==> config.mk <==
export PLATFORM = asap7
export DESIGN_NAME = enemy_hit_judge_flat
export DESIGN_NICKNAME = d
export VERILOG_FILES = /design/src/rtl/enemy_hit_judge_pkg.sv /design/src/rtl/enemy_hit_judge_if.sv /design/src/rtl/enemy_hit_judge_box_overlap.sv /design/src/rtl/enemy_hit_judge.sv /design/src/flat_wrapper.sv
export SDC_FILE = /design/constraint.sdc
export NUM_CORES = 1
export LEC_CHECK = 0
export BUFFER_PORTS_ARGS = -buffer_cell BUFx2_ASAP7_75t_R
export CAP_MARGIN = 5
export CORE_AREA = 1.2 1.2 13.4 13.6
export CORNER = TC
export CTS_CLUSTER_SIZE = 24
export DETAILED_ROUTE_END_ITERATION = 8
export DIE_AREA = 0 0 14.6 14.8
export MAX_ROUTING_LAYER = M5
export PLACE_DENSITY_LB_ADDON = 0.15
export SLEW_MARGIN = 20
export SYNTH_ARGS = -nofsm -noshare
export SYNTH_HDL_FRONTEND = slang
export SYNTH_HIERARCHICAL = 1
export SYNTH_MINIMUM_KEEP_SIZE = 0
export SYNTH_SLANG_ARGS = --single-unit
==> constraint.sdc <==
# times in ps, capacitances in fF
create_clock -name clk -period 650 [get_ports clk]
set_clock_uncertainty 5 [all_clocks]
set_input_delay 32.5 -clock clk [delete_from_list [all_inputs] [get_ports clk]]
set_output_delay 32.5 -clock clk [all_outputs]
set_load 1 [all_outputs]
==> src/rtl/enemy_hit_judge_pkg.sv <==
// ============================================================================
// Module  : enemy_hit_judge_pkg
// Purpose : Shared game definitions for the bullet/enemy stages: enemy state
//           encoding, display colours, bullet-space vertical offset and the
//           bullet box size.
// Ports   : none (package)
// Rev     : 1.0  initial release
// ============================================================================
`default_nettype none

package enemy_hit_judge_pkg;

  typedef enum logic [1:0] {
    ST_ALIVE   = 2'd0,
    ST_EXPLODE = 2'd1,
    ST_DEAD    = 2'd2
  } enemy_state_t;

  localparam logic [11:0] RGB_GREEN  = 12'h0F0;
  localparam logic [11:0] RGB_ORANGE = 12'hF80;
  localparam logic [11:0] RGB_RED    = 12'hF00;
  localparam logic [11:0] RGB_BLACK  = 12'h000;

  // Bullet coordinates live in a space shifted down by this amount.
  localparam int Y_OFF    = 480;
  localparam int BULLET_W = 10;
  localparam int BULLET_H = 40;

  localparam int COORD_W = 10;
  localparam int WIDE_W  = 11;

  // Zero-extend a screen coordinate so sums with box sizes never wrap.
  function automatic logic [WIDE_W-1:0] widen(input logic [COORD_W-1:0] v);
    return {1'b0, v};
  endfunction

endpackage

`default_nettype wire

==> src/rtl/enemy_hit_judge_if.sv <==
// ============================================================================
// Module  : enemy_hit_judge_if
// Purpose : Bullet stage <-> enemy judge link. The bullet stage (master)
//           supplies position and existence; the judge (slave) returns boom.
// Ports   : b_x, b_y (bullet top-left, bullet space), bullet_exist, boom
// Rev     : 1.0  initial release
// ============================================================================
`default_nettype none

interface enemy_hit_judge_if;
  import enemy_hit_judge_pkg::*;

  logic [COORD_W-1:0] b_x;
  logic [COORD_W-1:0] b_y;
  logic               bullet_exist;
  logic               boom;

  modport master (
    output b_x,
    output b_y,
    output bullet_exist,
    input  boom
  );

  modport slave (
    input  b_x,
    input  b_y,
    input  bullet_exist,
    output boom
  );

endinterface

`default_nettype wire

==> src/rtl/enemy_hit_judge_box_overlap.sv <==
// ============================================================================
// Module  : enemy_hit_judge_box_overlap
// Purpose : Axis-aligned overlap test between box A (A_W x A_H at a_x,a_y)
//           and box B (B_W x B_H at b_x,b_y). Right/bottom edges exclusive.
//           Coordinates are 11 bits wide so callers can add offsets freely.
// Ports   : a_x, a_y, b_x, b_y (11-bit top-left corners), overlap (out)
// Rev     : 1.0  initial release
// ============================================================================
`default_nettype none

module enemy_hit_judge_box_overlap #(
  parameter int A_W = 1,
  parameter int A_H = 1,
  parameter int B_W = 1,
  parameter int B_H = 1
) (
  input  wire logic [10:0] a_x,
  input  wire logic [10:0] a_y,
  input  wire logic [10:0] b_x,
  input  wire logic [10:0] b_y,
  output logic             overlap
);

  localparam logic [10:0] AW = 11'(A_W);
  localparam logic [10:0] AH = 11'(A_H);
  localparam logic [10:0] BW = 11'(B_W);
  localparam logic [10:0] BH = 11'(B_H);

  always_comb begin
    overlap = (a_x < b_x + BW) && (b_x < a_x + AW) &&
              (a_y < b_y + BH) && (b_y < a_y + AH);
  end

endmodule

`default_nettype wire

==> src/rtl/enemy_hit_judge.sv <==
// ============================================================================
// Module  : enemy_hit_judge
// Purpose : Judges player-bullet collision with one enemy once per frame,
//           raises boom to the bullet stage, keeps a saturating score and
//           walks the enemy through ALIVE -> EXPLODE -> DEAD -> ALIVE. Also
//           provides the enemy pixel enable/colour for the display mixer.
// Ports   : clk, rst (async, active high), frame_tick, bus (slave: b_x, b_y,
//           bullet_exist in / boom out), e_x, e_y, x, y in; enemy_alive,
//           enemy_en, enemy_rgb[11:0], score[9:0] out
// Rev     : 1.0  initial release
// ============================================================================
`default_nettype none

module enemy_hit_judge #(
  parameter int ENEMY_W        = 40,
  parameter int ENEMY_H        = 40,
  parameter int Y_OFF          = enemy_hit_judge_pkg::Y_OFF,
  parameter int EXPLODE_FRAMES = 16,
  parameter int RESPAWN_FRAMES = 60,
  parameter int SCORE_MAX      = 999
) (
  input  wire logic       clk,
  input  wire logic       rst,
  input  wire logic       frame_tick,
  enemy_hit_judge_if.slave bus,
  input  wire logic [9:0] e_x,
  input  wire logic [9:0] e_y,
  input  wire logic [9:0] x,
  input  wire logic [9:0] y,
  output logic            enemy_alive,
  output logic            enemy_en,
  output logic [11:0]     enemy_rgb,
  output logic [9:0]      score
);
  import enemy_hit_judge_pkg::*;

  localparam int CNT_MAX = (EXPLODE_FRAMES > RESPAWN_FRAMES) ? EXPLODE_FRAMES : RESPAWN_FRAMES;
  // At least 2 bits: the explosion colour alternates on bit 1.
  localparam int CNT_W   = ($clog2(CNT_MAX) < 2) ? 2 : $clog2(CNT_MAX);

  localparam logic [CNT_W-1:0] EXPLODE_LAST = CNT_W'(EXPLODE_FRAMES - 1);
  localparam logic [CNT_W-1:0] RESPAWN_LAST = CNT_W'(RESPAWN_FRAMES - 1);
  localparam logic [9:0]       SCORE_TOP    = 10'(SCORE_MAX);
  localparam logic [10:0]      Y_OFF_W      = 11'(Y_OFF);

  enemy_state_t     state;
  logic [CNT_W-1:0] frame_cnt;
  logic             boom_reg;

  logic [10:0] bullet_x_w;
  logic [10:0] bullet_y_w;
  logic [10:0] enemy_x_w;
  logic [10:0] enemy_y_scr_w;
  logic [10:0] enemy_y_blt_w;
  logic        bullet_overlap;
  logic        bullet_on_screen;
  logic        pixel_in_box;
  logic        hit;

  always_comb begin
    bullet_x_w    = widen(bus.b_x);
    bullet_y_w    = widen(bus.b_y);
    enemy_x_w     = widen(e_x);
    enemy_y_scr_w = widen(e_y);
    // Enemy moved into bullet space so both boxes share one coordinate frame.
    enemy_y_blt_w = widen(e_y) + Y_OFF_W;
  end

  enemy_hit_judge_box_overlap #(
    .A_W (BULLET_W),
    .A_H (BULLET_H),
    .B_W (ENEMY_W),
    .B_H (ENEMY_H)
  ) u_bullet_overlap (
    .a_x     (bullet_x_w),
    .a_y     (bullet_y_w),
    .b_x     (enemy_x_w),
    .b_y     (enemy_y_blt_w),
    .overlap (bullet_overlap)
  );

  // A 1x1 box at the scan pixel turns the overlap test into point-in-box.
  enemy_hit_judge_box_overlap #(
    .A_W (1),
    .A_H (1),
    .B_W (ENEMY_W),
    .B_H (ENEMY_H)
  ) u_pixel_overlap (
    .a_x     (widen(x)),
    .a_y     (widen(y)),
    .b_x     (enemy_x_w),
    .b_y     (enemy_y_scr_w),
    .overlap (pixel_in_box)
  );

  always_comb begin
    bullet_on_screen = (bullet_y_w > Y_OFF_W);
    hit = frame_tick && (state == ST_ALIVE) && bus.bullet_exist && !boom_reg &&
          bullet_overlap && bullet_on_screen;
  end

  always_ff @(posedge clk or posedge rst) begin
    if (rst) begin
      state     <= ST_ALIVE;
      frame_cnt <= '0;
      score     <= '0;
      boom_reg  <= 1'b0;
    end else begin
      // boom is held until the slower bullet stage withdraws its bullet;
      // a hit is never judged while boom is high, so set/clear cannot clash.
      if (boom_reg && !bus.bullet_exist) begin
        boom_reg <= 1'b0;
      end else if (hit) begin
        boom_reg <= 1'b1;
      end

      case (state)
        ST_ALIVE: begin
          if (hit) begin
            state     <= ST_EXPLODE;
            frame_cnt <= '0;
            if (score != SCORE_TOP) begin
              score <= score + 10'd1;
            end
          end
        end
        ST_EXPLODE: begin
          if (frame_tick) begin
            if (frame_cnt == EXPLODE_LAST) begin
              state     <= ST_DEAD;
              frame_cnt <= '0;
            end else begin
              frame_cnt <= frame_cnt + 1'b1;
            end
          end
        end
        ST_DEAD: begin
          if (frame_tick) begin
            if (frame_cnt == RESPAWN_LAST) begin
              state     <= ST_ALIVE;
              frame_cnt <= '0;
            end else begin
              frame_cnt <= frame_cnt + 1'b1;
            end
          end
        end
        default: begin
          state     <= ST_ALIVE;
          frame_cnt <= '0;
        end
      endcase
    end
  end

  assign bus.boom    = boom_reg;
  assign enemy_alive = (state == ST_ALIVE);

  always_comb begin
    enemy_en  = pixel_in_box && (state != ST_DEAD);
    enemy_rgb = RGB_BLACK;
    if (enemy_en) begin
      if (state == ST_ALIVE) begin
        enemy_rgb = RGB_GREEN;
      end else begin
        enemy_rgb = frame_cnt[1] ? RGB_RED : RGB_ORANGE;
      end
    end
  end

endmodule

`default_nettype wire
==> src/flat_wrapper.sv <==
// flat-port wrapper written by rule: the top's interface ports become plain ports
module enemy_hit_judge_flat import enemy_hit_judge_pkg::*;
#(
  parameter int ENEMY_W        = 40,
  parameter int ENEMY_H        = 40,
  parameter int Y_OFF          = enemy_hit_judge_pkg::Y_OFF,
  parameter int EXPLODE_FRAMES = 16,
  parameter int RESPAWN_FRAMES = 60,
  parameter int SCORE_MAX      = 999
)
  (clk, rst, frame_tick, e_x, e_y, x, y, enemy_alive, enemy_en, enemy_rgb, score, bus_b_x, bus_b_y, bus_bullet_exist, bus_boom);
  enemy_hit_judge_if bus_i ();
  input  wire logic clk;
  input  wire logic rst;
  input  wire logic frame_tick;
  input  wire logic [9:0] e_x;
  input  wire logic [9:0] e_y;
  input  wire logic [9:0] x;
  input  wire logic [9:0] y;
  output logic enemy_alive;
  output logic enemy_en;
  output logic [11:0] enemy_rgb;
  output logic [9:0] score;
  input wire logic [$bits(bus_i.b_x)-1:0] bus_b_x;
  input wire logic [$bits(bus_i.b_y)-1:0] bus_b_y;
  input wire logic [$bits(bus_i.bullet_exist)-1:0] bus_bullet_exist;
  output wire logic [$bits(bus_i.boom)-1:0] bus_boom;
  assign bus_i.b_x = bus_b_x;
  assign bus_i.b_y = bus_b_y;
  assign bus_i.bullet_exist = bus_bullet_exist;
  assign bus_boom = bus_i.boom;
  enemy_hit_judge #(.ENEMY_W(ENEMY_W), .ENEMY_H(ENEMY_H), .Y_OFF(Y_OFF), .EXPLODE_FRAMES(EXPLODE_FRAMES), .RESPAWN_FRAMES(RESPAWN_FRAMES), .SCORE_MAX(SCORE_MAX)) u_core (.clk(clk), .rst(rst), .frame_tick(frame_tick), .bus(bus_i), .e_x(e_x), .e_y(e_y), .x(x), .y(y), .enemy_alive(enemy_alive), .enemy_en(enemy_en), .enemy_rgb(enemy_rgb), .score(score));
endmodule
==> asap7_excerpts/config.mk <==
# From asap7/config.mk (excerpt)
# A value set with ?= is a default, which the design's own settings replace.
export DONT_USE_CELLS          = *x1p*_ASAP7* *xp*_ASAP7*
export DONT_USE_CELLS          += SDF* ICG*
export IO_PLACER_H             ?= M4
export IO_PLACER_V             ?= M5
export MIN_ROUTING_LAYER       ?= M2
export MIN_CLK_ROUTING_LAYER   ?= M4
export MAX_ROUTING_LAYER       ?= M7
==> asap7_excerpts/tech.lef <==
# From asap7/lef/asap7_tech_1x_201209.lef (excerpt)
LAYER M1
  TYPE ROUTING ;
  DIRECTION VERTICAL ;
  PITCH 0.036 ;
  WIDTH 0.018 ;
END M1
LAYER M2
  TYPE ROUTING ;
  DIRECTION HORIZONTAL ;
  WIDTH 0.018 ;
  PITCH 0.045 0.036 ;
END M2
LAYER M3
  TYPE ROUTING ;
  DIRECTION VERTICAL ;
  PITCH 0.036 ;
  WIDTH 0.018 ;
END M3
LAYER M4
  TYPE ROUTING ;
  DIRECTION HORIZONTAL ;
  PITCH 0.048 ;
  WIDTH 0.024 ;
END M4
LAYER M5
  TYPE ROUTING ;
  DIRECTION VERTICAL ;
  PITCH 0.048 ;
  WIDTH 0.024 ;
END M5
LAYER M6
  TYPE ROUTING ;
  DIRECTION HORIZONTAL ;
  PITCH 0.064 ;
  WIDTH 0.032 ;
END M6
LAYER M7
  TYPE ROUTING ;
  DIRECTION VERTICAL ;
  PITCH 0.064 ;
  WIDTH 0.032 ;
  TYPE ROUTING ;
  DIRECTION VERTICAL ;
END M7
# From asap7/lef/asap7sc7p5t_28_R_1x_220121a.lef (excerpt)
SITE asap7sc7p5t
  CLASS CORE ;
  SIZE 0.054 BY 0.270 ;
END asap7sc7p5t
==> asap7_excerpts/setRC.tcl <==
# From asap7/setRC.tcl (excerpt)
# Resistance in kohm and capacitance in fF, per um of wire. Final timing uses extracted values instead.
set_layer_rc -layer M2 -resistance 4.62311E-02 -capacitance 1.84542E-01
set_layer_rc -layer M3 -resistance 3.63251E-02 -capacitance 1.53955E-01
set_layer_rc -layer M4 -resistance 2.03083E-02 -capacitance 1.89434E-01
set_layer_rc -layer M5 -resistance 1.93005E-02 -capacitance 1.71593E-01
set_layer_rc -layer M6 -resistance 1.18619E-02 -capacitance 1.76146E-01
set_layer_rc -layer M7 -resistance 1.25311E-02 -capacitance 1.47030E-01
set_wire_rc -signal -resistance 3.23151E-02 -capacitance 1.73323E-01
set_wire_rc -clock -resistance 5.13971E-02 -capacitance 1.44549E-01
==> asap7_excerpts/cells.lib <==
/* Parts of the Liberty data used for synthesis and timing (excerpt, values as in the source).
   Cells: for some kinds of gate, the type with the most instances after synthesis of run 1. It also
   covers part of the worst setup path after synthesis of run 1. Some of that path's arcs have their
   delay table, with only the index points near the path's slews and loads. Where several tables fit
   an arc's edges, the slowest sets its delay; tables that set no delay on this path are left out.
   All files have the units and conditions of the first. Everything else is left out. */
/* asap7/lib/NLDM/asap7sc7p5t_AO_RVT_TT_nldm_211120.lib.gz */
library (asap7sc7p5t_AO_RVT_TT_nldm_211120) {
  delay_model : table_lookup;
  capacitive_load_unit (1,ff);
  leakage_power_unit : "1pW";
  time_unit : "1ps";
  voltage_unit : "1V";
  nom_temperature : 25;
  nom_voltage : 0.7;
  operating_conditions (PVT_0P7V_25C) {
    process : 1;
    temperature : 25;
    voltage : 0.7;
  }
  cell (AO21x1_ASAP7_75t_R) {
    area : 0.08748;
    leakage_power () {
      value : 121.333;
    }
    pin (Y) {
      direction : output;
      function : "(A1 * A2) + (B)";
    }
    pin (A1) {
      direction : input;
      capacitance : 0.556025;
    }
    pin (A2) {
      direction : input;
      capacitance : 0.57002;
    }
    pin (B) {
      direction : input;
      capacitance : 0.570737;
    }
  }
}
/* asap7/lib/NLDM/asap7sc7p5t_INVBUF_RVT_TT_nldm_220122.lib.gz */
library (asap7sc7p5t_INVBUF_RVT_TT_nldm_211120) {
  lu_table_template (delay_template_7x7_x1) {
    variable_1 : input_net_transition;
    variable_2 : total_output_net_capacitance;
  }
  cell (BUFx6f_ASAP7_75t_R) {
    area : 0.1458;
    pin (Y) {
      direction : output;
      function : "A";
      timing () {
        related_pin : "A";
        timing_sense : positive_unate;
        timing_type : combinational;
        cell_rise (delay_template_7x7_x1) {
          index_1 ("10, 20");
          index_2 ("2.88, 5.76, 11.52");
          values ( \
            "16.4199, 18.8364, 23.095", \
            "19.7255, 22.1322, 26.3731" \
          );
        }
      }
    }
    pin (A) {
      direction : input;
      capacitance : 1.20287;
    }
  }
  cell (INVx1_ASAP7_75t_R) {
    area : 0.04374;
    leakage_power () {
      value : 51.1588;
    }
    pin (Y) {
      direction : output;
      function : "!A";
    }
    pin (A) {
      direction : input;
      capacitance : 0.619928;
    }
  }
}
/* asap7/lib/NLDM/asap7sc7p5t_OA_RVT_TT_nldm_211120.lib.gz */
library (asap7sc7p5t_OA_RVT_TT_nldm_211120) {
  lu_table_template (delay_template_7x7_x1) {
    variable_1 : input_net_transition;
    variable_2 : total_output_net_capacitance;
  }
  cell (OA211x2_ASAP7_75t_R) {
    area : 0.11664;
    pin (Y) {
      direction : output;
      function : "(A1 * B * C) + (A2 * B * C)";
      timing () {
        related_pin : "C";
        timing_sense : positive_unate;
        timing_type : combinational;
        when : "(A1 * !A2 * B)";
        cell_rise (delay_template_7x7_x1) {
          index_1 ("5, 10, 20");
          index_2 ("1.44, 2.88");
          values ( \
            "27.2437, 31.3882", \
            "28.2983, 32.4518", \
            "30.1584, 34.3029" \
          );
        }
      }
    }
    pin (A1) {
      direction : input;
      capacitance : 0.488092;
    }
    pin (A2) {
      direction : input;
      capacitance : 0.516908;
    }
    pin (B) {
      direction : input;
      capacitance : 0.393812;
    }
    pin (C) {
      direction : input;
      capacitance : 0.404454;
    }
  }
}
/* asap7/lib/NLDM/asap7sc7p5t_SIMPLE_RVT_TT_nldm_211120.lib.gz */
library (asap7sc7p5t_SIMPLE_RVT_TT_nldm_211120) {
  lu_table_template (delay_template_7x7_x1) {
    variable_1 : input_net_transition;
    variable_2 : total_output_net_capacitance;
  }
  cell (AND4x1_ASAP7_75t_R) {
    area : 0.10206;
    pin (Y) {
      direction : output;
      function : "(A * B * C * D)";
      timing () {
        related_pin : "D";
        timing_sense : positive_unate;
        timing_type : combinational;
        cell_rise (delay_template_7x7_x1) {
          index_1 ("5, 10, 20");
          index_2 ("0.72, 1.44");
          values ( \
            "29.5886, 33.749", \
            "30.4969, 34.6569", \
            "32.0554, 36.2086" \
          );
        }
      }
    }
    pin (A) {
      direction : input;
      capacitance : 0.59462;
    }
    pin (B) {
      direction : input;
      capacitance : 0.552521;
    }
    pin (C) {
      direction : input;
      capacitance : 0.549304;
    }
    pin (D) {
      direction : input;
      capacitance : 0.567779;
    }
  }
  cell (NAND2x2_ASAP7_75t_R) {
    area : 0.1458;
    pin (Y) {
      direction : output;
      function : "(!A) + (!B)";
      timing () {
        related_pin : "B";
        timing_sense : negative_unate;
        timing_type : combinational;
        cell_fall (delay_template_7x7_x1) {
          index_1 ("10, 20, 40");
          index_2 ("1.44, 2.88, 5.76");
          values ( \
            "8.28015, 10.4692, 14.6821", \
            "10.3667, 13.2746, 17.8812", \
            "13.0418, 17.0663, 23.338" \
          );
        }
      }
    }
    pin (A) {
      direction : input;
      capacitance : 1.92205;
    }
    pin (B) {
      direction : input;
      capacitance : 2.03952;
    }
  }
  cell (OR5x1_ASAP7_75t_R) {
    area : 0.11664;
    pin (Y) {
      direction : output;
      function : "(A) + (B) + (C) + (D) + (E)";
      timing () {
        related_pin : "D";
        timing_sense : positive_unate;
        timing_type : combinational;
        cell_fall (delay_template_7x7_x1) {
          index_1 ("20, 40, 80");
          index_2 ("1.44, 2.88");
          values ( \
            "52.3726, 59.6515", \
            "55.9351, 63.1926", \
            "61.5112, 68.937" \
          );
        }
      }
    }
    pin (A) {
      direction : input;
      capacitance : 0.516661;
    }
    pin (B) {
      direction : input;
      capacitance : 0.469667;
    }
    pin (C) {
      direction : input;
      capacitance : 0.468006;
    }
    pin (D) {
      direction : input;
      capacitance : 0.468636;
    }
    pin (E) {
      direction : input;
      capacitance : 0.505944;
    }
  }
  cell (XNOR2x2_ASAP7_75t_R) {
    area : 0.16038;
    leakage_power () {
      value : 236.537;
    }
    pin (Y) {
      direction : output;
      function : "(A * B) + (!A * !B)";
      timing () {
        related_pin : "B";
        timing_sense : negative_unate;
        timing_type : combinational;
        when : "!A";
        cell_rise (delay_template_7x7_x1) {
          index_1 ("20, 40");
          index_2 ("2.88, 5.76, 11.52");
          values ( \
            "36.0274, 42.0367, 53.5888", \
            "40.9712, 46.978, 58.5278" \
          );
        }
      }
    }
    pin (A) {
      direction : input;
      capacitance : 0.972655;
    }
    pin (B) {
      direction : input;
      capacitance : 0.940348;
    }
  }
}
Yosys cells after proc, flatten, opt, wreduce, memory -nomap -nowiden
Cells that the tools add are included.

Bits of input ports: 64. Output and inout bits: 25. Flip-flop bits (word level): 19.

Equal/unequal tests: 11. Order comparisons: 9. Reductions and logical operators: 20. Muxes and demuxes: 17. Add/subtract/negate cells: 10.

Operators by type and width (number): $lt A10 B11 Y1 (7); $add A10 B6 Y11 const B (3); $mux W6 (5); $mux W12 (2); $add A10 B1 Y11 const B (2); $pmux W6 S3 (1); $logic_and A1 B1 Y1 (13); $add A10 B4 Y11 const B (1); $add A10 B9 Y11 const B (1); $add A11 B6 Y11 const B (1); $lt A11 B11 Y1 (1); $add A10 B1 Y10 const B (1); $gt A10 B9 Y1 const B (1); $mux W2 (5); $ne A10 B10 Y1 const B (1); $mux W8 (1); $add A6 B1 Y6 const B (1); $eq A6 B4 Y1 const B (1); $eq A6 B6 Y1 const B (1); $ne A2 B1 Y1 const B (3); $ne A2 B2 Y1 const B (3); $pmux W2 S3 (1); $reduce_and A3 Y1 (2); $reduce_and A5 Y1 (1); 6 further kinds (8).

Depth between registers and ports, before layout
Gate-level depths: netlist of run 1.

Depth after elaboration: 9. Gate-level depth with buffers: 16.

By module
The synthesis of run 1 kept the hierarchy.

By module, submodules not included: enemy_hit_judge_box_overlap at u_core.u_bullet_overlap (area an instance 26.740 sq um, sequential area each 0.000 sq um, cells each 257, times used 1); enemy_hit_judge_box_overlap at u_core.u_pixel_overlap (area an instance 21.957 sq um, sequential area each 0.000 sq um, cells each 204, times used 1); enemy_hit_judge (area an instance 18.065 sq um, sequential area each 7.203 sq um, cells each 137, times used 1).

Worst setup path after synthesis of run 1
Ideal clock, no wire load.

Path type: input to register. From: in e_y[7]. To: reg u_core.score[8]. Path buffers: 2. Setup slack: 147.3 ps. Data required time: 620.1 ps. Cell stages on the path: 16. Arrival: 472.8 ps. Cells stage by stage: OR3x1 XNOR2x2 AND4x1 BUFx6f XNOR2x2 AND3x1 OA33x2 OAI21x1 AND4x1 OA211x2 AND4x1 OA211x2 BUFx6f NAND2x2 OR5x1 XNOR2x1.

Word-level cells in the longest chain between the ends: 8. Elaborated cells between the ends (all ways): 9. Those cells by class: 2 x add/sub; 2 x order compare; 5 x reduce/logical.

RTL lines: start, declared (RTL line flat_wrapper.sv:17) `input wire logic [9:0] e_y;`; $add A10 B9 Y11 * (RTL line enemy_hit_judge.sv:66) `enemy_y_blt_w = widen(e_y) + Y_OFF_W;`; named net u_core.enemy_y_blt_w[8] (RTL line enemy_hit_judge.sv:54) `logic [10:0] enemy_y_blt_w;`; $add A11 B6 Y11 (RTL line enemy_hit_judge_box_overlap.sv:31) `(a_y < b_y + BH) && (b_y < a_y + AH);`; $lt A10 B11 Y1 (RTL line enemy_hit_judge_box_overlap.sv:31); $logic_and A1 B1 Y1 (RTL line enemy_hit_judge_box_overlap.sv:30) `overlap = (a_x < b_x + BW) && (b_x < a_x + AW) &&`; $logic_and A1 B1 Y1 * (RTL line enemy_hit_judge_box_overlap.sv:31); named net u_core.bullet_overlap (RTL line enemy_hit_judge.sv:55) `logic bullet_overlap;`; $logic_and A1 B1 Y1 * (RTL line enemy_hit_judge.sv:98) `hit = frame_tick && (state == ST_ALIVE) && bus.bullet_exist && !boom_reg &&`; $logic_and A1 B1 Y1 * (RTL line enemy_hit_judge.sv:99) `bullet_overlap && bullet_on_screen;`; $reduce_and A3 Y1 (no source line) *; end signal, assigned (RTL line enemy_hit_judge.sv:123) `score <= score + 10'd1;`; end, declared (RTL line enemy_hit_judge.sv:33) `output logic [9:0] score`.

The timed path passes the listed nets; every way through them passes the cells marked *. A chain may end at the register's enable or synchronous reset.

Worst setup path after layout of run 1
From: in e_y[6]. To: reg u_core.score[7].

The elaborated chain is that of the path after synthesis.

The excerpt's cells in the synthesized netlist of run 1
Instances and area: INVx1 (number 84, area of all instances 3.674 sq um); XNOR2x2 (number 53, area of all instances 8.500 sq um); AO21x1 (number 40, area of all instances 3.499 sq um); AND4x1 (number 26, area of all instances 2.654 sq um); OA211x2 (number 19, area of all instances 2.216 sq um); OR5x1 (number 6, area of all instances 0.700 sq um); BUFx6f (number 5, area of all instances 0.729 sq um); NAND2x2 (number 1, area of all instances 0.146 sq um); types not in the excerpt (45) (number 364, area of all instances 44.644 sq um); total (number 598, area of all instances 66.762 sq um).

Cell delays on the worst setup path before layout of run 1
Ideal clock, no wire load.

Path type: input to register. Arrival at the input port: 32.5 ps.

Arcs: OR3x1 (pins C -> Y, transitions fall -> fall, slew at the input 0.0 ps, fanout 3, load 2.31 fF, cell delay 34.0 ps); XNOR2x2 (pins B -> Y, transitions fall -> rise, slew at the input 22.5 ps, fanout 5, load 3.90 fF, cell delay 38.8 ps); AND4x1 (pins A -> Y, transitions rise -> rise, slew at the input 23.0 ps, fanout 1, load 1.20 fF, cell delay 33.7 ps); BUFx6f (pins A -> Y, transitions rise -> rise, slew at the input 19.4 ps, fanout 8, load 5.86 fF, cell delay 22.0 ps); XNOR2x2 (pins B -> Y, transitions rise -> fall, slew at the input 13.0 ps, fanout 1, load 0.54 fF, cell delay 34.1 ps); AND3x1 (pins C -> Y, transitions fall -> fall, slew at the input 9.0 ps, fanout 1, load 0.52 fF, cell delay 15.9 ps); OA33x2 (pins A1 -> Y, transitions fall -> fall, slew at the input 7.0 ps, fanout 1, load 1.25 fF, cell delay 40.9 ps); OAI21x1 (pins B -> Y, transitions fall -> rise, slew at the input 16.3 ps, fanout 1, load 0.55 fF, cell delay 8.7 ps); AND4x1 (pins B -> Y, transitions rise -> rise, slew at the input 13.8 ps, fanout 1, load 0.40 fF, cell delay 28.1 ps); OA211x2 (pins C -> Y, transitions rise -> rise, slew at the input 11.9 ps, fanout 1, load 0.57 fF, cell delay 26.1 ps); AND4x1 (pins D -> Y, transitions rise -> rise, slew at the input 10.6 ps, fanout 1, load 0.40 fF, cell delay 28.8 ps); OA211x2 (pins C -> Y, transitions rise -> rise, slew at the input 12.0 ps, fanout 1, load 1.20 fF, cell delay 28.0 ps); BUFx6f (pins A -> Y, transitions rise -> rise, slew at the input 13.3 ps, fanout 6, load 5.12 fF, cell delay 19.4 ps); NAND2x2 (pins B -> Y, transitions rise -> fall, slew at the input 11.9 ps, fanout 8, load 5.55 fF, cell delay 15.0 ps); OR5x1 (pins D -> Y, transitions fall -> fall, slew at the input 22.4 ps, fanout 1, load 1.52 fF, cell delay 53.2 ps); XNOR2x1 (pins B -> Y, transitions fall -> rise, slew at the input 22.4 ps, fanout 1, load 0.56 fF, cell delay 13.7 ps).

Arrival: 472.8 ps. Data required time: 620.1 ps. Setup slack: 147.3 ps.

==> qor.txt, run 1 <==
die area: 216 µm²
Max VDD drop: 0.923 mV
hpwl dp: 1.12 mm
Starting Density: 0.452
clock sink count: 19
Skew-Pair Late Insertion Delay: 53 ps
Leak Pwr: 55.8 nW
Area Overhead vs Synth: 11.7%
DR pass1 iterations: 4
Placed Instance Area: 74.1 µm²
CTS Root Cell: BUFx4
num rows: 45
adder and majority gate portion of the synthesized area: 0.0177
Finished Cell Area: 74.6 µm²
Yosys cell types: 53
io pins: 89
Compound-Gate Fraction of Synth Area: 0.306
WS Path Type: in2reg
Vias/cell: 7.09
most frequent cells in the layout: BUFx2, INVx1, XNOR2x2
grt total ovfl: 0
async set-reset flop share out of synthesis: 1.00
Worst EP arrival: 535 ps
Worst Setup SP: e_y[6]
PwrDens: 2940 mW/mm²
largest family of logic cells by synthesized area: compound AO/OA/AOI/OAI gates
highest clock rate: 1990 MHz
max-cap violations: 0
Residual DRC: 0
CP max FO: 9
drt wl/cell: 1.72 µm
cell count after synthesis: 598
kind of end point of the critical path: register
Top FF cell, synth: DFFASRHQNx1
reg2reg path depth: 5
total CTS buffers: 3
final period utilization: 0.773
share of layout cells above drive strength 1: 0.412
vias: 5568
ANT nets after route: 0
core area: 148 µm²
Setup Viol. Count Final: 0
outcome: completed
post-cts sizing count: 0
setup TNS: 0 ps
Post-Syn Area: 66.8 µm²
Seq/Total Area, Yosys: 0.108
Crit Reg-Reg Startpoint: u_core/state[0]
final-report max-slew violation count: 0
Synth warnings: 35
unrepaired setup endpoints after global routing: false
biggest regs: u_core/score x10, u_core/frame_cnt x6, u_core/state x2
1st-iter DRT viols: 162
Port-buffer cells: 84
Die Height: 14.8 µm
Layout Nets: 760
first-pass GRT wire length: 2.25 mm
count of hold-fix buffers inserted at cts: 1
most common cell after layout, fill and taps aside: BUFx2
xor and xnor area share after synthesis: 0.169
TritonCTS clock tree: done
GRT Util Overall: 0.0975
Worst slew margin: 0.493
Max H-tree Level: 1
Worst EP required: 682 ps
largest net degree at the start of global routing: 20
crit start category: input pin
routability cong.: 0.606
number of global-route vias before repair: 5402
Avg Cell Area, Syn: 0.112 µm²
Period minus WS final: 503 ps
Synth Register Bits: 19
WL final: 1.35 mm
Setup Fix Bufs, Post-CTS: 0
Antenna Cells: 0
worst hold path type: in2async
Die W: 14.6 µm
max FFs per register: 10
Reg with most FFs: u_core/score
Final Hold Viols: 0
reg2reg end: u_core/frame_cnt[1]
Bufs on Longest Clock Path: 2
Simple-Gate Fraction of Synth Area: 0.291
R2R setup slack: 377 ps
worst-margin pin slew: 162 ps
clk slew on worst S/H paths: 24 ps
## cell families (layout without fill, tap and decap cells)
logic type                 count (synthesis)  in the layout
adders and majority gates                  9              9
xor gates and xnor gates                  70             70
buffers and inverters                    124            174
DFF                                       19             19
other                                      2             49
and+or+nand+nor                          200            200
AOI/OAI and AO/OA                        174            174
## area by class of cell
cell class	instances	area, µm²
fillers	880	73.0
multi-input cells	453	52.3
flip-flops and latches	19	7.20
repair buffers	85	6.20
inverters	85	3.73
well taps	90	2.62
tie cells	49	2.14
clock buffers	3	0.306
clock inverters	1	0.0875
## how the worst max path moves through the flow
stage | end | cells past startpoint | slack [ps]
4_1_cts | u_core/score[7] | 15 | 149
3_5_place_dp | u_core/score[8] | 15 | 90
6_report | u_core/score[7] | 15 | 147
3_3_place_gp | u_core/score[8] | 15 | 97
2_1_floorplan | u_core/score[8] | 16 | 147
5_1_grt | u_core/score[7] | 15 | 138
## worst max-delay path, cell delays in order
cell and delay (ps):
BUFx2 26, OR3x1 41, XNOR2x2 40, AND4x1 59, XNOR2x2 44, AND3x1 17, OA33x2 42, OAI21x1 9
AND4x1 29, OA211x2 26, AND4x1 29, OA211x2 40, NAND2x2 23, OR4x1 42, XNOR2x2 30
## cell usage after synthesis (10+ instances only)
| master | number | area [µm²] |
|---|---|---|
| AO22x1 | 16 | 2.10 |
| NOR2x1 | 15 | 1.31 |
| OAI21x1 | 11 | 1.28 |
| DFFASRHQNx1 | 19 | 7.20 |
| AND2x2 | 24 | 2.10 |
| BUFx2 | 23 | 1.68 |
| INVx1 | 84 | 3.67 |
| OR4x1 | 10 | 1.02 |
| NAND2x1 | 26 | 2.27 |
| OA21x2 | 30 | 3.06 |
| AND4x1 | 26 | 2.65 |
| AND3x1 | 34 | 2.97 |
| AO21x1 | 40 | 3.50 |
| XOR2x2 | 15 | 2.41 |
| OA211x2 | 19 | 2.22 |
| XNOR2x2 | 53 | 8.50 |
| OR3x1 | 28 | 2.45 |
## power by group
group | switching (mW) | internal, mW
Combinational | 0.0726 | 0.0794
Sequential | 0.00937 | 0.0367
Clock | 0.0120 | 0.00913
## through the flow
stage                     hold WS [ps]  worst slack [ps]  cells   util  power [mW]
final                             10.4               147    785  0.505       0.219
after global routing              12.9               138    785  0.505       0.229
after CTS                         11.1               149    785  0.505       0.219
after detailed placement          55.3              90.4    780  0.502       0.198
after global placement            56.1              96.9    780  0.502       0.196
after floorplan                   35.9               147    645      -       0.174
## per-layer routing
metal	global-route usage	wire (µm)	vias up
M1	-	-	2285
M2	0.180	582	2991
M3	0.156	647	246
M4	0.00643	72	46
M5	0.0169	49	0
M6	-	0	0
M7	-	0	-
No activity file was read; power rests on OpenSTA's default activity.
==> run 2: changes to the inputs <==
--- a/config.mk
+++ b/config.mk
@@ -5,13 +5,14 @@
 export SDC_FILE = /design/constraint.sdc
 export NUM_CORES = 1
 export LEC_CHECK = 0
+export ABC_AREA = 1
 export BUFFER_PORTS_ARGS = -buffer_cell BUFx2_ASAP7_75t_R
 export CAP_MARGIN = 5
-export CORE_AREA = 1.2 1.2 13.4 13.6
+export CORE_AREA = 1.2 1.2 14.7 14.9
 export CORNER = TC
 export CTS_CLUSTER_SIZE = 24
 export DETAILED_ROUTE_END_ITERATION = 8
-export DIE_AREA = 0 0 14.6 14.8
+export DIE_AREA = 0 0 15.9 16.1
 export MAX_ROUTING_LAYER = M5
 export PLACE_DENSITY_LB_ADDON = 0.15
 export SLEW_MARGIN = 20
==> constraint.sdc (replaced) <==
# times in ps, capacitances in fF
create_clock -name clk -period 520 [get_ports clk]
set_clock_uncertainty 5 [all_clocks]
set_input_delay 26 -clock clk [delete_from_list [all_inputs] [get_ports clk]]
set_output_delay 26 -clock clk [all_outputs]
set_load 1 [all_outputs]
==> qor.txt, run 2 <==
Leak Pwr: 63.0 nW
reg2reg path depth: 7
final-report max-slew violation count: 0
Bufs on Longest Clock Path: 2
final hold slack: 2.86 ps
Tot Pwr: 0.344 mW
critical path's slowest cell: NAND2x2
GRT M3 Usage: 0.135
routability cong.: 0.577
crit start category: input pin
Area Overhead vs Synth: 11.6%
Period minus WS final: 452 ps
Max VDD drop: 1.08 mV
final critical-path setup slack: 68.0 ps
Buf+Inv Stages, Crit Path: 2
delay-heaviest family, CP: simple AND/OR/NAND/NOR gates
Layout Nets: 943
Synth Register Bits: 19
GRT Util Overall: 0.0871
Synth warnings: 35
R2R setup slack: 228 ps
M2 Usage GRT: 0.166
dpl ws: 6.72 ps
CP most frequent cell: NOR2x1
total CTS buffers: 3
Post-Syn Area: 82.2 µm²
PwrDens: 3750 mW/mm²
hpwl dp: 1.24 mm
vias: 5787
drt wl/cell: 1.38 µm
Starting Density: 0.453
Reg with most FFs: u_core/score
first-pass GRT wire length: 2.42 mm
1st-iter DRT viols: 87
most common cell in the netlist: INVx1
Seq/Total Area, Yosys: 0.0877
core area: 182 µm²
WL final: 1.35 mm
unrepaired setup endpoints after global routing: false
dpl cells: 973
share of layout cells above drive strength 1: 0.256
WS Path Type: in2reg
max FFs per register: 10
most frequent cells in the layout: INVx1, NAND2x1, NOR2x1
Yosys cell types: 36
worst-margin pin slew: 160 ps
count of hold-fix buffers inserted at cts: 1
grt total ovfl: 0
worst hold path type: in2async
clock power share: 0.075
area leader, netlist: NAND2x1
CP max stage delay: 48 ps
Port-buffer cells: 84
Max H-tree Level: 1
num rows: 50
async set-reset flop share out of synthesis: 1.00
Setup Viol. Count Final: 0
Crit Reg-Reg Startpoint: u_core/score[0]
Cell Chain, Critical Path: BUFx2 -> NOR2x1 -> AND3x1 -> XNOR2x2 -> AND2x2 -> NAND2x2 -> INVx2 -> NOR2x1 -> XOR2x1 -> NAND2x2 -> NOR2x1 -> NOR2x1 -> NAND3x1 -> NOR2x2 -> AND2x2 -> NAND3x2 -> AOI21x1 -> NAND2x2 -> NOR2x1 -> AOI21x1
largest net degree at the start of global routing: 20
biggest regs: u_core/score x10, u_core/frame_cnt x6, u_core/state x2
clk slew on worst S/H paths: 23 ps
CTS Root Cell: BUFx4
internal power: 0.168 mW
TritonCTS clock tree: done
setup TNS: 0 ps
Die Height: 16.1 µm
switch share: 0.513
Flop pwr share: 0.203
max-cap violations: 0
number of global-route vias before repair: 5704
die area: 256 µm²
Finished Cell Area: 91.7 µm²
busiest grt layer: M2
final design utilization: 0.505
final period utilization: 0.869
Worst slew margin: 0.501
outcome: completed
grt M4 use: 0.00671
Worst EP required: 548 ps
Die W: 15.9 µm
io pins: 89
Worst EP arrival: 480 ps
reg2reg end: u_core/score[7]
Residual DRC: 0
kind of end point of the critical path: register
Avg Cell Area, Syn: 0.108 µm²
post-cts sizing count: 0
cell types with the highest counts after synthesis: INVx1, NAND2x1, NOR2x1, OAI21x1, AOI21x1
Placed Instance Area: 91.2 µm²
highest clock rate: 2210 MHz
Final Hold Viols: 0
DR pass1 iterations: 4
clock sink count: 19
switching pwr: 0.176 mW
Skew-Pair Late Insertion Delay: 52 ps
Setup Fix Bufs, Post-CTS: 0
Non-Filler Instances: 978
top cells by area, synth: NAND2x1, OAI21x1, AOI21x1, NOR2x1, XOR2x2
most common cell after layout, fill and taps aside: INVx1
Comb pwr share: 0.722
area fraction of the dominant cell type after synthesis: 0.122
Top FF cell, synth: DFFASRHQNx1
cell count after synthesis: 762
Vias/cell: 5.92
CP max FO: 10
filler cell count: 1139
Antenna Cells: 0
ANT nets after route: 0
[run 2: changes by cell type in the layout (fill, tap and decap cells not counted), moves of 19 or more]
cell,previous run,this run
NAND2x1,26,115
OR3x1,28,2
NAND3x1,2,33
XNOR2x2,53,6
AND4x1,26,0
XOR2x2,15,46
AO21x1,40,17
AOI21x1,9,75
OA21x2,30,8
NOR2x1,15,92
OA211x2,19,0
OAI21x1,11,76
INVx1,84,133
AND3x1,34,6
[run 2: power by group through the flow]
stage	Clock (mW)	Sequential (mW)	Combinational, mW
detailed placement	0	0.0711	0.250
global route	0.0274	0.0708	0.264
global placement	0	0.0711	0.249
finish	0.0258	0.0697	0.248
floorplan	0	0.0683	0.212
CTS	0.0261	0.0700	0.250
[run 2: cell families after synthesis]
family,synth area share
AND/OR/NAND/NOR,0.410
AO/OA/AOI/OAI,0.270
buffers and inverters,0.108
XOR/XNOR,0.110
flip-flops,0.0877
adder cells (fa/ha/maj),0.0128
other,0.00106
[run 2: worst register-to-register path, stage delays in order, from the launching register on]
cell and delay (ps):
DFFASRHQNx1 80, NOR2x1 33, NAND2x1 25, NOR3x1 25
INVx1 26, NAND2x2 43, NOR2x1 25, AOI21x1 16
[run 2: worst max path at each step]
stage | endpoint | from | depth (start not counted) | slack, ps
floorplan | u_core/score[3] | e_y[5] | 19 | 52
global placement | u_core/score[8] | e_y[6] | 20 | 14
detailed placement | u_core/score[3] | e_y[6] | 20 | 7
CTS | u_core/score[3] | e_y[6] | 20 | 67
global route | u_core/score[2] | e_y[7] | 20 | 48
finish | u_core/score[7] | e_y[6] | 20 | 68
[run 2: final cells by class]
type / count / area [µm²] / share of cell area
clock buffers: 4 / 0.379 / 0.00413
multi-input cells: 574 / 66.0 / 0.720
well taps: 100 / 2.92 / 0.0318
tie cells: 50 / 2.19 / 0.0239
repair buffers: 91 / 6.72 / 0.0733
inverters: 140 / 6.27 / 0.0684
flip-flops and latches: 19 / 7.20 / 0.0785
[run 2: routing by layer]
metal / vias to the layer above / routed length (µm)
M1: 2563 / -
M2: 3019 / 595
M3: 159 / 644
M4: 46 / 62
M5: 0 / 49
M6: 0 / 0
M7: - / 0
==> run 3: changes to the inputs <==
--- a/config.mk
+++ b/config.mk
@@ -8,16 +8,14 @@
 export ABC_AREA = 1
 export BUFFER_PORTS_ARGS = -buffer_cell BUFx2_ASAP7_75t_R
 export CAP_MARGIN = 5
-export CORE_AREA = 1.2 1.2 14.7 14.9
+export CORE_AREA = 1.2 1.2 14.1 14.3
 export CORNER = TC
 export CTS_CLUSTER_SIZE = 24
 export DETAILED_ROUTE_END_ITERATION = 8
-export DIE_AREA = 0 0 15.9 16.1
+export DIE_AREA = 0 0 15.3 15.5
 export MAX_ROUTING_LAYER = M5
 export PLACE_DENSITY_LB_ADDON = 0.15
 export SLEW_MARGIN = 20
 export SYNTH_ARGS = -nofsm -noshare
 export SYNTH_HDL_FRONTEND = slang
-export SYNTH_HIERARCHICAL = 1
-export SYNTH_MINIMUM_KEEP_SIZE = 0
 export SYNTH_SLANG_ARGS = --single-unit
==> qor.txt, run 3 <==
outcome: completed
Max VDD drop: 1.84 mV
CP max stage delay: 45 ps
routability cong.: 0.619
die area: 237 µm²
GRT Util Overall: 0.0939
num rows: 47
R2R setup slack: 182 ps
Layout Nets: 834
CP most frequent cell: NAND2x1
async set-reset flop share out of synthesis: 1.00
Post-Syn Area: 74.4 µm²
grt total ovfl: 0
delay-heaviest family, CP: simple AND/OR/NAND/NOR gates
vias: 5433
first-pass GRT wire length: 2.38 mm
cell count after synthesis: 682
Period minus WS final: 426 ps
clock sink count: 19
top cells by area, synth: NAND2x1, XOR2x2, OAI21x1, DFFASRHQNx1, AOI21x1
most common cell in the netlist: INVx1
Antenna Cells: 0
highest routed layer: M5
Residual DRC: 0
worst hold path type: in2async
Die W: 15.3 µm
most common cell after layout, fill and taps aside: INVx1
Reg with most FFs: u_core.score
io pins: 89
Placed Instance Area: 81.8 µm²
Skew-Pair Late Insertion Delay: 51 ps
DR WL M4: 71 µm
Leak Pwr: 59.9 nW
max FFs per register: 10
cell depth of the worst setup path: 20
count of hold-fix buffers inserted at cts: 1
Finished Cell Area: 82.3 µm²
total CTS buffers: 3
Synth warnings: 1
PwrDens: 3770 mW/mm²
largest net degree at the start of global routing: 20
Area Overhead vs Synth: 10.6%
Buf+Inv Stages, Crit Path: 4
clk slew on worst S/H paths: 21 ps
cell types with the highest counts after synthesis: INVx1, NAND2x1, OAI21x1, NOR2x1, AOI21x1
Top FF cell, synth: DFFASRHQNx1
critical path's slowest cell: XOR2x2
max-cap violations: 0
number of global-route vias before repair: 5408
DR pass1 iterations: 4
kind of end point of the critical path: register
Worst slew margin: 0.489
final critical-path setup slack: 94.0 ps
Sequential Area: 7.20 µm²
highest clock rate: 2350 MHz
Avg Cell Area, Syn: 0.109 µm²
Port-buffer cells: 84
ANT nets after route: 0
filler cell count: 962
Die Height: 15.5 µm
setup TNS: 0 ps
Setup Fix Bufs, Post-CTS: 0
WL final: 1.39 mm
worst-margin pin slew: 164 ps
reg2reg path depth: 11
core area: 163 µm²
dpl ws: 35.9 ps
area fraction of the dominant cell type after synthesis: 0.118
1st-iter DRT viols: 81
crit start category: input pin
post-cts sizing count: 0
most frequent cells in the layout: INVx1, NAND2x1, BUFx2
hpwl dp: 1.28 mm
Bufs on Longest Clock Path: 2
WS Path Type: in2reg
drt wl/cell: 1.61 µm
wire length on M2: 557 µm
Yosys cell types: 45
Seq/Total Area, Yosys: 0.0968
Worst EP arrival: 455 ps
Final Hold Viols: 0
final-report max-slew violation count: 0
routed wl M3: 704 µm
share of layout cells above drive strength 1: 0.305
area of the multi-input gates: 59.2 µm²
Synth Register Bits: 19
Worst EP required: 549 ps
CTS Root Cell: BUFx4
CP max FO: 12
biggest regs: u_core.score x10, u_core.frame_cnt x6, u_core.state x2
TritonCTS clock tree: done
unrepaired setup endpoints after global routing: false
Cell Chain, Critical Path: BUFx2 -> NOR2x2 -> XOR2x2 -> NOR2x1 -> NAND2x1 -> INVx1 -> FAx1 -> OA21x2 -> INVx1 -> AOI21x1 -> NAND2x1 -> NOR2x1 -> NAND2x1 -> OAI21x1 -> NOR2x1 -> NAND3x1 -> AOI21x1 -> BUFx6f -> NAND3x1 -> NAND2x1
area leader, netlist: NAND2x1
Vias/cell: 6.30
Starting Density: 0.456
Setup Viol. Count Final: 0
Max H-tree Level: 1
final period utilization: 0.819
==> run 3: changes by cell type after synthesis, moves of 4 or more <==
cell / delta
OAI21x1: -7
AOI21x1: -20
NOR2x2: -5
INVx1: -27
NAND2x1: -15
XOR2x2: +8
NAND3x1: -17
NOR2x1: -26
AND2x2: +5
NOR3x1: -4
AND3x1: +15
INVx2: +4
==> run 3: report_power, final <==
group / total (mW) / leakage [nW] / internal (mW) / switching [mW]
Combinational: 0.241 / 56.6 / 0.0914 / 0.150
Sequential: 0.0433 / 2.87 / 0.0371 / 0.00619
Clock: 0.0253 / 0.426 / 0.0124 / 0.0130
==> run 3: worst reg2reg max path: cells and delay by family (launching register included) <==
family | cells | stage delay (ps)
AND/OR/NAND/NOR | 8 | 198
AO/OA/AOI/OAI | 3 | 42
flip-flops | 1 | 75
==> run 3: per-stage QoR <==
stage	power, mW	hold WS (ps)	cells	util
3_3_place_gp	0.285	47.8	857	0.502
6_report	0.310	5.53	862	0.504
5_1_grt	0.325	7.71	862	0.504
2_1_floorplan	0.260	28.2	703	-
4_1_cts	0.312	7.08	862	0.504
3_5_place_dp	0.287	48.0	857	0.502
==> run 3: metal layers <==
layer,track usage,vias up
M1,-,2316
M2,0.164,2909
M4,0.0106,46
M7,-,-
M5,0.0184,0
M6,-,0
M3,0.154,162
==> run 3: area by class of cell <==
class / count / share of cell area
Timing Repair Buffer: 86 / 0.0771
Tap cell: 94 / 0.0333
Tie cell: 23 / 0.0122
Multi-Input combinational cell: 518 / 0.720
Inverter: 118 / 0.0656
Sequential cell: 19 / 0.0876
Clock buffer: 4 / 0.00461
==> run 3: cell families after synthesis <==
kind of cell / count (synthesis) / synth area share
and+or+nand+nor: 272 / 0.372
AOI/OAI and AO/OA: 177 / 0.277
buffers and inverters: 143 / 0.106
xor gates and xnor gates: 62 / 0.134
DFF: 19 / 0.0968
adders and majority gates: 7 / 0.0133
other: 2 / 0.00118
==> run 3: worst paths after layout <==
path / startpoint / end
setup / recovery: e_y[5] / u_core.state[1]
hold / removal: rst / u_core.frame_cnt[3]
setup reg to reg: u_core.state[0] / u_core.score[7]
hold reg to reg: u_core.frame_cnt[5] / u_core.frame_cnt[5]
max in group asynchronous: rst / u_core.bus.boom
min in group clk: bus_bullet_exist / u_core.bus.boom
